[src/rtl/change_dispenser.sv]
// change_dispenser
// Sits behind the vending-controller FSM. Each completed transaction goes into
// a small FIFO. Entries are then served one at a time: the product motor runs
// for VEND_CYCLES, and change is paid as 5-unit coins over a four-phase
// req/ack handshake with the coin hopper. If the hopper stalls in any
// handshake phase for ACK_TIMEOUT cycles, the block latches a fault and stops.
//
// Ports
//   clock        system clock, rising edge
//   reset        asynchronous active-high reset, clears all state
//   txn_valid    one-cycle strobe qualifying purchase/cash_return
//   purchase     1 = vend a product
//   cash_return  change code, value = number of 5-unit coins (0..3)
//   coin_ack     hopper acknowledge
//   coin_req     hopper request, one coin per full req/ack cycle
//   vend_motor   product motor drive
//   busy         FSM not idle
//   fifo_full    FIFO holds DEPTH entries
//   overflow     sticky, a transaction was dropped on a full FIFO
//   hopper_fault sticky, handshake timeout
//   coins_paid   running count of dispensed coins, wraps 255->0
module change_dispenser #(
  parameter int unsigned DEPTH       = 4,
  parameter int unsigned VEND_CYCLES = 4,
  parameter int unsigned ACK_TIMEOUT = 16
) (
  input  logic       clock,
  input  logic       reset,
  input  logic       txn_valid,
  input  logic       purchase,
  input  logic [1:0] cash_return,
  input  logic       coin_ack,
  output logic       coin_req,
  output logic       vend_motor,
  output logic       busy,
  output logic       fifo_full,
  output logic       overflow,
  output logic       hopper_fault,
  output logic [7:0] coins_paid
);

  localparam int unsigned AW = $clog2(DEPTH);
  localparam int unsigned CW = AW + 1;
  localparam logic [7:0]  VEND_LAST = 8'(VEND_CYCLES - 1);
  localparam logic [7:0]  ACK_LAST  = 8'(ACK_TIMEOUT - 1);

  typedef enum logic [2:0] {
    S_IDLE,
    S_LOAD,
    S_VEND,
    S_COIN_REQ,
    S_COIN_REL,
    S_FAULT
  } state_t;

  state_t r_state, w_state_nx;

  logic [2:0]    r_mem [DEPTH];
  logic [AW-1:0] r_wptr, r_rptr;
  logic [CW-1:0] r_count;
  logic          r_overflow;

  logic          r_vend,  w_vend_nx;
  logic [1:0]    r_coins, w_coins_nx;
  logic [7:0]    r_timer, w_timer_nx;
  logic [7:0]    r_paid,  w_paid_nx;

  logic [2:0]    w_entry, w_head;
  logic          w_full, w_empty, w_push_req, w_push, w_pop;

  assign w_entry    = {purchase, cash_return};
  assign w_head     = r_mem[r_rptr];
  assign w_full     = (r_count == CW'(DEPTH));
  assign w_empty    = (r_count == '0);
  // An all-zero entry carries no work, so it never occupies a slot.
  assign w_push_req = txn_valid && (w_entry != '0);
  // Fullness is the registered occupancy, so a same-cycle pop does not make room.
  assign w_push     = w_push_req && !w_full;
  assign w_pop      = (r_state == S_IDLE) && !w_empty;

  always_ff @(posedge clock) begin
    if (w_push) r_mem[r_wptr] <= w_entry;
  end

  always_ff @(posedge clock or posedge reset) begin
    if (reset) begin
      r_wptr     <= '0;
      r_rptr     <= '0;
      r_count    <= '0;
      r_overflow <= 1'b0;
    end else begin
      if (w_push) r_wptr <= r_wptr + AW'(1);
      if (w_pop)  r_rptr <= r_rptr + AW'(1);
      case ({w_push, w_pop})
        2'b10:   r_count <= r_count + CW'(1);
        2'b01:   r_count <= r_count - CW'(1);
        default: r_count <= r_count;
      endcase
      if (w_push_req && w_full) r_overflow <= 1'b1;
    end
  end

  always_ff @(posedge clock or posedge reset) begin
    if (reset) begin
      r_state <= S_IDLE;
      r_vend  <= 1'b0;
      r_coins <= '0;
      r_timer <= '0;
      r_paid  <= '0;
    end else begin
      r_state <= w_state_nx;
      r_vend  <= w_vend_nx;
      r_coins <= w_coins_nx;
      r_timer <= w_timer_nx;
      r_paid  <= w_paid_nx;
    end
  end

  always_comb begin
    w_state_nx = r_state;
    w_vend_nx  = r_vend;
    w_coins_nx = r_coins;
    w_timer_nx = r_timer;
    w_paid_nx  = r_paid;
    case (r_state)
      S_IDLE: begin
        if (!w_empty) begin
          w_vend_nx  = w_head[2];
          w_coins_nx = w_head[1:0];
          w_state_nx = S_LOAD;
        end
      end
      S_LOAD: begin
        w_timer_nx = '0;
        if (r_vend)              w_state_nx = S_VEND;
        else if (r_coins != '0)  w_state_nx = S_COIN_REQ;
        else                     w_state_nx = S_IDLE;
      end
      S_VEND: begin
        if (r_timer == VEND_LAST) begin
          w_timer_nx = '0;
          w_state_nx = (r_coins != '0) ? S_COIN_REQ : S_IDLE;
        end else begin
          w_timer_nx = r_timer + 8'd1;
        end
      end
      S_COIN_REQ: begin
        if (coin_ack) begin
          w_timer_nx = '0;
          w_state_nx = S_COIN_REL;
        end else if (r_timer == ACK_LAST) begin
          w_state_nx = S_FAULT;
        end else begin
          w_timer_nx = r_timer + 8'd1;
        end
      end
      S_COIN_REL: begin
        if (!coin_ack) begin
          w_timer_nx = '0;
          w_coins_nx = r_coins - 2'd1;
          w_paid_nx  = r_paid + 8'd1;
          w_state_nx = (r_coins == 2'd1) ? S_IDLE : S_COIN_REQ;
        end else if (r_timer == ACK_LAST) begin
          w_state_nx = S_FAULT;
        end else begin
          w_timer_nx = r_timer + 8'd1;
        end
      end
      S_FAULT: w_state_nx = S_FAULT;
      default: w_state_nx = S_IDLE;
    endcase
  end

  assign coin_req     = (r_state == S_COIN_REQ);
  assign vend_motor   = (r_state == S_VEND);
  assign busy         = (r_state != S_IDLE);
  assign hopper_fault = (r_state == S_FAULT);
  assign fifo_full    = w_full;
  assign overflow     = r_overflow;
  assign coins_paid   = r_paid;

endmodule
[config.mk]
export PLATFORM = ihp-sg13g2
export DESIGN_NAME = change_dispenser
export DESIGN_NICKNAME = d
export VERILOG_FILES = /design/src/rtl/change_dispenser.sv
export SDC_FILE = /design/constraint.sdc
export NUM_CORES = 1
export LEC_CHECK = 0
export BUFFER_PORTS_ARGS = -buffer_cell sg13g2_buf_4
export CORE_ASPECT_RATIO = 0.5
export CORE_MARGIN = 20
export CORE_UTILIZATION = 35
export DETAILED_ROUTE_END_ITERATION = 6
export HOLD_SLACK_MARGIN = 0.15
export PLACE_DENSITY = 0.61
export SYNTH_ARGS = -nofsm -noshare
export SYNTH_HDL_FRONTEND = slang
export SYNTH_SLANG_ARGS = --single-unit
[constraint.sdc]
create_clock -name clock -period 2.9 [get_ports clock]
set_clock_uncertainty 0.15 [all_clocks]
set_input_delay 0.435 -clock clock [delete_from_list [all_inputs] [get_ports clock]]
set_output_delay 0.435 -clock clock [all_outputs]
set_load 0.01 [all_outputs]
* Yosys cells after proc, flatten, opt, wreduce, memory -nomap -nowiden *
Memories as Yosys holds them, arrays and structs flattened.
Cells that the tools add are included.

storage, ports and cells
  flip-flop bits (word level) = 30
  RAM bits = 12
  bits of input ports = 7
  output and inout bits = 14
  word-level logic and storage cells = 71
  memories = 1

memories
  name   depth  bits a word  rd ports  clocked after memory_dff  write ports  RTL line  text
  r_mem  4      3            1         0                         1            58        logic [2:0] r_mem [DEPTH];

cells by class
  add/sub/neg operators = 7
  equality and inequality tests = 14
  muxes and demuxes = 20
  bitwise logic cells = 2
  reductions and logical operators = 18

operators by type and width
  cell                 count
  $mux 8               4
  $pmux 8 s4           1
  $pmux 3 s6           1
  $add 8x1->8 const B  2
  $mux 3               5
  $mux 2               5
  $eq 3x3->1 const B   3
  $eq 8x2->1 const B   1
  $eq 8x4->1 const B   1
  $eq 3x2->1 const B   2
  $logic_not 3->1      2
  $pmux 3 s2           1
  $reduce_and 2->1     3
  $reduce_bool 2->1    3
  $reduce_bool 3->1    2
  $add 2x1->2 const B  2
  $eq 2x1->1 const B   2
  $logic_and 1x1->1    4
  $ne 2x2->1 const B   2
  $pmux 2 s2           1
  $reduce_bool 4->1    1
  $add 3x1->3 const B  1
  $eq 3x1->1 const B   1
  $reduce_and 3->1     1
  7 further kinds      10

* Logic depth before layout (Yosys ltp) *
Gate-level depths: netlist of run 1.

  depth in word-level cells = 5
  depth in mapped cells = 7
  depth with buffers taken out = 6

* Worst setup path before layout of run 1 *
Ideal clock, no wire load.

  kind = input to register
  start = input coin_ack
  end = register r_paid[7], in the netlist coins_paid[7]
  library setup time = 123 ps
  arrival = 1098 ps
  data required time = 2627 ps
  path slack = 1529 ps
  cell stages on the path = 5
  path buffers = 0
  cell sequence = nor2b_1 and4_2 and4_1 nand3_1 xnor2_1

on the way
  word-level cells in the longest chain between the ends = 2

RTL lines
  element                            RTL line  text
  from (decl)                        32        input logic coin_ack,
  $not 1->1 (no source line)         n/a
  $reduce_and 2->1 (no source line)  n/a
  to (signal assigned)               115       r_paid <= w_paid_nx;
  to (decl)                          66        logic [7:0] r_paid, w_paid_nx;

No other way between the ends.
A chain may end at the register's enable or synchronous reset.

* Final worst setup path of run 1 *
  start = register r_state[1]
  end = output vend_motor

on the way
  word-level cells in the longest chain between the ends = 1

RTL lines
  element                 RTL line  text
  from (decl)             56        state_t r_state, w_state_nx;
  from (signal assigned)  111       r_state <= w_state_nx;
  $eq 3x2->1              175       assign vend_motor = (r_state == S_VEND);
  to (decl)               34        output logic vend_motor,

No other way between the ends.

==> results of run 1 <==
power by group through the flow:
stage	logic (mW)	clock network (mW)	registers, mW
finish	0.694	0.392	1.21
global route	0.765	0.421	1.24
CTS	0.700	0.402	1.21
detailed placement	0.684	0	1.22
global placement	0.671	0	1.22
floorplan	0.545	0	1.18
final cells by class:
| class | instances | area [um^2] |
|---|---|---|
| clock inverter | 6 | 32.7 |
| multi-input combinational | 154 | 1760 |
| timing repair buffer | 30 | 399 |
| sequential | 42 | 2060 |
| clock buffer | 9 | 212 |
| tie | 12 | 87.1 |
| inverter | 12 | 65.3 |
| fill | 634 | 6140 |
state kept, by name, indices dropped and copies added, names as in the netlist:
register,flops
r_mem,12
r_coins,2
r_state,3
overflow,1
r_wptr,2
r_vend,1
r_rptr,2
r_count,3
coins_paid,8
r_timer,8
critical path: stages (launching register included):
cell and delay [ns]:
dfrbpq_1 0.23, nor2b_1 0.24, nand2_1 0.19, inv_1 0.06
buf_4 0.10
per-layer routing:
metal   part of all wire [%]  global-route usage (%)  up-vias
Metal5                     0                       0        -
Metal4                  0.96                       0        0
Metal3                    46                    6.58       19
Metal2                    53                    10.4      703
Metal1                     -                       -      859
repair_timing:
action,4_1_cts,5_1_grt
hold endpoints to repair,4,0
resized for setup,0,0
hold buffers,4,0
layout by cell type, fill, tap and decap left out, drive strengths merged, types with 12 or more instances in the layout:
cell     n
nor2    14
a21oi   13
mux2    17
o21ai   17
xnor2   12
tiehi   12
buf     35
inv     18
dfrbpq  42
nand2   15
stage by stage:
step / setup WS [ns] / power (mW) / cells / hold WS [ns] / utilization, %
finish: 1.33 / 2.30 / 265 / 0.149 / 42.9
floorplan: 1.53 / 1.72 / 223 / 0.120 / -
CTS: 1.31 / 2.32 / 265 / 0.150 / 42.9
detailed placement: 1.38 / 1.90 / 246 / 0.128 / 40.0
global placement: 1.39 / 1.89 / 246 / 0.127 / 40.0
global route: 1.20 / 2.42 / 265 / 0.168 / 42.9
path summary, 6_finish.rpt:
kind	start	to	slack [ns]	cells after the start
worst min-delay path	coins_paid[6]	coins_paid[6]	0.15	1
min in group asynchronous	reset	r_timer[3]	0.43	2
worst min register to register	coins_paid[6]	coins_paid[6]	0.15	1
worst max-delay path	r_state[1]	vend_motor	1.33	4
max in group asynchronous	reset	coins_paid[7]	1.63	4
worst max register to register	r_state[2]	r_timer[5]	1.47	6
kinds of logic after synthesis:
family | Yosys count | synth area share, %
DFF | 42 | 52.1
other | 1 | 0.184
buffers and inverters | 15 | 3.03
AOI/OAI and AO/OA | 39 | 9.69
xor gates and xnor gates | 16 | 5.88
muxes | 20 | 10.7
and+or+nand+nor | 79 | 18.4
==> run metrics, run 1 <==
status=finished, final reports clean; Num CTS Buffers=9; Tcrit/Tclk final=54.3%; register area share after synthesis=52.1%; combinational share of power=30.2%; IO buf count=20; P_leak=~410 nW; syn avg cell area=roughly 19 um^2; HP Class=reg -> reg; Ys Warns=1; nets=~270; Routed WL per cell=23.1 um; Slew HR=88.8%; CP Data Required Time=2.32 ns; hpwl dp=4660 um; htree depth=3; Cells after Synth=212; synthesized cell area=approximately 3900 um^2; sum of negative setup slack=0 ns; Residual DRC=0; Area after DPL=about 4300 um^2; die outline height=around 120 um; starting density of the core=between 30% and 40%; startpoint types=flip-flop; Post-Route WL=6130 um; element type at the critical path end=output port; clock sinks=42; RSZ-0062 raised after global routing=no; crit path time final=1.57 ns; Core Area=between 10000 and 15000 um^2; max_cap viols=0; pin count of the biggest net entering global routing=9; GRT Util Overall=4.11%; first-pass GRT wire length=10200 um; Die ar.=21900 um^2; Clock power frac=17.1%; Design Area, Final=4620 um^2; WL Metal2=3270 um; Initial DRC Count=76; number of global-route vias before repair=1705; Post-synth top flop=dfrbpq_1; maximum fanout along the worst path=6; CP arrival=0.99 ns; Slew Limit Fails=0; Vias=1581; Diodes inserted=0; biggest area consumer among synthesized cells=dfrbpq_1; tap cells=0; Die Wd=190 um; most common cell in the netlist=dfrbpq_1; Skew-Pair Late Insertion Delay=between 0.15 and 0.2 ns; Bufs on Longest Clock Path=2; Post-synth top cells=42 x dfrbpq_1, 17 x mux2_1, 17 x o21ai_1, 15 x nand2_1; total grt overflow=0; num ports=21; initial antenna violation count=0; TritonCTS clock tree=done; top cells by area, synth=dfrbpq_1 52%, mux2_1 7.8%, xnor2_1 4.4%; Crit Path Category=reg -> out; Pint=1.70 mW; postcts setup bufs=0; Yosys top cell area share=52.1%; Net Sw Power=0.598 mW; fmax=635 MHz; Synth-to-Final Area Change=17.0%; sequential share of power=52.7%; DR WL Metal3=2790 um; FF+latch count, synth=42; worst slew pin tran=between 0.2 and 0.3 ns; Pre-antenna DRT Iters=4; post-synth cell types=32; Clk pin slew, worst setup/hold paths=0.03 ns; Finish-stage setup viols=0; max-fanout violation count=0; share of post-route cells with drive strength above 1=approximately an eighth; vias per cell=5.97; sw frac=between 20% and 30%; final hold vios=0; P per Cell Area=about 500 nW/um^2; Clock Root Buffer=buf_8; Post-DRT Antenna Nets=0; FP Rows=19; Metal4 WL=59 um; GPL Wtd Cong=approximately 0.47; VDD IR max=between 4000 and 5000 uV
Note: power is estimated with default switching activity, not from simulation.
==> run 2: changes to the inputs <==
--- a/config.mk
+++ b/config.mk
@@ -11,7 +11,7 @@
 export CORE_UTILIZATION = 35
 export DETAILED_ROUTE_END_ITERATION = 6
 export HOLD_SLACK_MARGIN = 0.15
-export PLACE_DENSITY = 0.61
+export PLACE_DENSITY = 0.63
 export SYNTH_ARGS = -nofsm -noshare
 export SYNTH_HDL_FRONTEND = slang
 export SYNTH_SLANG_ARGS = --single-unit
==> constraint.sdc (replaced) <==
create_clock -name clock -period 1.44 [get_ports clock]
set_clock_uncertainty 0.15 [all_clocks]
set_input_delay 0.216 -clock clock [delete_from_list [all_inputs] [get_ports clock]]
set_output_delay 0.216 -clock clock [all_outputs]
set_load 0.01 [all_outputs]
==> run metrics, run 2 (synthesis results as in run 1) <==
Filler cells=642; max_cap viols=0; tap cells=0; register area=approximately 2100 um^2; slowest stage cell, crit path=and4_2; Post-DRT Antenna Nets=0; CP arrival=1.19 ns; Die Wd=190 um; P per Cell Area=985 nW/um^2; crit path time final=1.28 ns; Slew Limit Fails=0; P_leak=around 400 nW; Slew HR=approximately nine tenths; sum of negative setup slack=0 ns; worst slew pin tran=0.257 ns; WL Metal2=3410 um; Residual DRC=0; final hold vios=0; most common cell after layout, fill and taps aside=dfrbpq_1; initial antenna violation count=0; worst path cell trace=nor2_2, and4_2, and4_1, nand3_1, xnor2_1; VDD IR max=4270 uV; Tot Pwr=4.70 mW; commonest cells after routing, fill and taps aside=42 x dfrbpq_1, 20 x buf_4, 18 x inv_1; CP Data Required Time=1.34 ns; Synth-to-Final Area Change=20.9%; fmax=779 MHz; Die ar.=21900 um^2; Pre-antenna DRT Iters=4; FP Rows=19; Metal4 WL=between 50 and 60 um; nets=283; Worst Path Buf+Inv=0; area occupied by multi-input gates=1760 um^2; GRT Util Overall=4.09%; Post-Route WL=slightly above 6000 um; Crit Path Category=reg -> reg; pin count of the biggest net entering global routing=9; Vias=around 1600; delay of the slowest critical-path stage=roughly 0.24 ns; Routed WL per cell=22.2 um; Core Area=10800 um^2; Clock Root Buffer=buf_8; num ports=21; maximum fanout along the worst path=6; IO buf count=20; HP Class=reg -> reg; hpwl dp=4550 um; Clk pin slew, worst setup/hold paths=0.03 ns; Finish-stage setup viols=0; DR WL Metal3=between 2000 and 3000 um; Bufs on Longest Clock Path=2; GPL Wtd Cong=roughly 0.47; max reg flops=12; Skew-Pair Late Insertion Delay=0.17 ns; status=finished, final reports clean; RSZ-0062 raised after global routing=no; Initial DRC Count=112; postcts setup bufs=0; Diodes inserted=0; TritonCTS clock tree=done; Tcrit/Tclk final=89.2%; Num CTS Buffers=9; htree depth=3; die outline height=115 um; share of post-route cells with drive strength above 1=11.4%; clock sinks=42; first-pass GRT wire length=10200 um; max-fanout violation count=0; hold_ws=about 0.15 ns; vias per cell=5.84; Biggest register=r_mem; number of global-route vias before repair=around 1700; element type at the critical path end=flip-flop; startpoint types=flip-flop; delay-heaviest family, CP=simple AND/OR/NAND/NOR gates; starting density of the core=roughly 37%; total grt overflow=0
run 2: worst reg2reg max path: cells and delay by family, from the launching register on:
family | cells | stage delay, ns
xor gates and xnor gates | 1 | 0.10
and+or+nand+nor | 4 | 0.70
DFF | 1 | 0.22
run 2: worst paths after layout:
check | startpoint | end | slack [ns] | cells past startpoint
setup / recovery | r_state[0] | coins_paid[7] | 0.16 | 5
hold / removal | coins_paid[1] | coins_paid[1] | 0.15 | 1
setup reg to reg | r_state[0] | coins_paid[7] | 0.16 | 5
hold reg to reg | coins_paid[1] | coins_paid[1] | 0.15 | 1
max in group asynchronous | reset | coins_paid[5] | 0.59 | 3
min in group asynchronous | reset | r_count[2] | 0.25 | 2
run 2: cell type report:
type | instances | share of cell area [%]
clock buffer | 9 | 4.45
timing repair buffer | 45 | 11.6
multi-input combinational | 154 | 37.0
sequential | 42 | 43.1
inverter | 12 | 1.37
clock inverter | 6 | 0.684
tie | 12 | 1.83
run 2: metrics by stage:
stage / util [%] / setup WS (ns) / area [um^2] / instances
final: 44.4 / 0.156 / 4770 / 280
after global routing: 44.4 / 0.0662 / 4770 / 280
after CTS: 44.4 / 0.154 / 4770 / 280
after detailed placement: 40.7 / 0.137 / 4380 / 256
after global placement: 40.7 / 0.170 / 4380 / 256
after floorplan: - / 0.172 / 4030 / 223
run 2: power by group:
group / switching (mW) / internal [mW]
sequential: 0.256 / 2.19
combinational: 0.658 / 0.807
clock: 0.315 / 0.471
run 2: per-layer routing:
layer	vias up	part of all wire, %	global-route usage, %
Metal3	14	44	6.56
Metal5	-	0	0
Metal4	0	0.82	0
Metal1	894	-	-
Metal2	728	55	10.4
run 2: repair_timing:
action                                  in CTS  in global routing
hold endpoints to repair                    17                  0
gates resized for setup                      0                  0
hold buffers                                 9                  0
endpoints found under the setup margin       0                  0
==> run 3: changes to the inputs <==
--- a/config.mk
+++ b/config.mk
@@ -6,12 +6,14 @@
 export NUM_CORES = 1
 export LEC_CHECK = 0
 export BUFFER_PORTS_ARGS = -buffer_cell sg13g2_buf_4
+export CELL_PAD_IN_SITES_DETAIL_PLACEMENT = 0
+export CELL_PAD_IN_SITES_GLOBAL_PLACEMENT = 1
 export CORE_ASPECT_RATIO = 0.5
 export CORE_MARGIN = 20
-export CORE_UTILIZATION = 35
+export CORE_UTILIZATION = 41
 export DETAILED_ROUTE_END_ITERATION = 6
 export HOLD_SLACK_MARGIN = 0.15
-export PLACE_DENSITY = 0.63
+export PLACE_DENSITY = 0.81
 export SYNTH_ARGS = -nofsm -noshare
 export SYNTH_HDL_FRONTEND = slang
 export SYNTH_SLANG_ARGS = --single-unit
==> run metrics, run 3 (synthesis results as in run 1) <==
Skew-Pair Late Insertion Delay=0.23 ns; Clock Root Buffer=buf_4; delay of the slowest critical-path stage=between 0.3 and 0.4 ns; Initial DRC Count=86; sum of negative setup slack=0 ns; commonest cells after routing, fill and taps aside=42 x dfrbpq_1, 29 x buf_4, 18 x inv_1; hold_ws=0.148 ns; P per Cell Area=around 940 nW/um^2; WL Metal2=3500 um; register area=2060 um^2; slowest stage cell, crit path=dlygate4sd3_1; htree depth=3; Tcrit/Tclk final=about 98%; GPL Wtd Cong=roughly 0.47; area occupied by multi-input gates=1780 um^2; Diodes inserted=0; Pint=3.22 mW; CP most frequent cell=and2_1; combinational share of power=roughly a third; element type at the critical path end=flip-flop; beginning of the critical path=coin_ack; VDD IR max=8690 uV; die outline height=between 100 and 150 um; worst path cell trace=dlygate4sd3_1, buf_4, and2_1, a22oi_1, and2_1, o21ai_1, mux2_1; hold depth=1; Post-Route WL=approximately 6300 um; first-pass GRT wire length=about 10000 um; Bufs on Longest Clock Path=2; TritonCTS clock tree=done; postcts setup bufs=0; crit path time final=1.41 ns; Finish-stage setup viols=0; worst slew pin tran=0.282 ns; Residual DRC=0; total grt overflow=0; CP Data Required Time=about 1.4 ns; Filler cells=494; maximum fanout along the worst path=8; reg2reg setup slack=0.14 ns; final hold vios=0; max reg flops=12; P_leak=290 nW; FP Rows=17; tap cells=0; Crit Path Category=in -> reg; Core Area=8880 um^2; clock sinks=42; share of post-route cells with drive strength above 1=approximately an eighth; Num CTS Buffers=9; most common cell after layout, fill and taps aside=dfrbpq_1; sw frac=27.0%; fmax=roughly 700 MHz; Post-DRT Antenna Nets=0; DR WL Metal3=2700 um; max_cap viols=0; delay-heaviest family, CP=buffers and inverters; Net Sw Power=1.19 mW; vias per cell=5.91; IO buf count=20; Slew HR=88.7%; Worst Path Buf+Inv=2; Metal4 WL=93 um; status=finished, final reports clean; max-fanout violation count=0; number of global-route vias before repair=1760; Hold Crit Endpoint=coins_paid[0]; RR Endpoint=r_state[0]; Biggest register=r_mem; hpwl dp=4830 um; Pre-antenna DRT Iters=4; CP arrival=1.38 ns; r2r startpoint=r_state[2]; Routed WL per cell=~23 um; Synth-to-Final Area Change=18.3%; startpoint types=primary input; Clock power frac=11.5%; Hold Startpoint=coins_paid[0]; Die Wd=~180 um; starting density of the core=between 40% and 50%; Worst R2R Path Depth=7; Clk pin slew, worst setup/hold paths=around 0.05 ns; initial antenna violation count=0; RSZ-0062 raised after global routing=no; Vias=1632; HP Class=reg -> reg; WP depth=7; num ports=21; GRT Util Overall=4.67%; nets=~280; Slew Limit Fails=0; pin count of the biggest net entering global routing=9; sequential share of power=a little under three fifths; Die ar.=19600 um^2
[run 3: worst max-delay path by stage]
stage | end | slack [ns]
6_report | r_timer[6] | 0.03
2_1_floorplan | coins_paid[7] | 0.17
3_3_place_gp | coins_paid[7] | 0.14
3_5_place_dp | r_timer[5] | 0.14
5_1_grt | r_timer[6] | 0.007
4_1_cts | coins_paid[7] | 0.008
[run 3: routing by layer]
metal,share of wire (%),track usage [%],up-vias
Metal1,-,-,886
Metal2,56,11.5,729
Metal5,0,0,-
Metal3,43,7.57,17
Metal4,1.5,0.0458,0
[run 3: repair_timing]
action,CTS,global route
hold buffers,8,0
resized for setup,0,4
setup endpoints to repair,0,7
hold endpoints to repair,20,0
[run 3: area by class of cell]
| type | count | area share (%) |
|---|---|---|
| Timing Repair Buffer | 41 | 11.0 |
| Inverter | 12 | 1.40 |
| Multi-Input combinational cell | 154 | 38.2 |
| Clock buffer | 9 | 2.80 |
| Tie cell | 12 | 1.86 |
| Clock inverter | 6 | 0.699 |
| Sequential cell | 42 | 44.1 |
[run 3: through the flow]
step	utilization [%]	instance area, um^2	total power, mW	setup slack [ns]	std cells
finish	52.6	4670	4.40	0.0259	276
global route	52.6	4670	4.66	0.00717	276
floorplan	-	4030	3.47	0.172	223
global placement	49.1	4360	3.85	0.141	253
detailed placement	49.1	4360	3.88	0.142	253
CTS	52.4	4650	4.42	0.00782	276
[run 3: power by group through the flow]
stage	Clock, mW	Sequential, mW	Combinational (mW)
floorplan	0	2.38	1.10
global placement	0	2.47	1.38
detailed placement	0	2.48	1.41
CTS	0.526	2.46	1.44
global route	0.567	2.51	1.59
finish	0.508	2.46	1.44
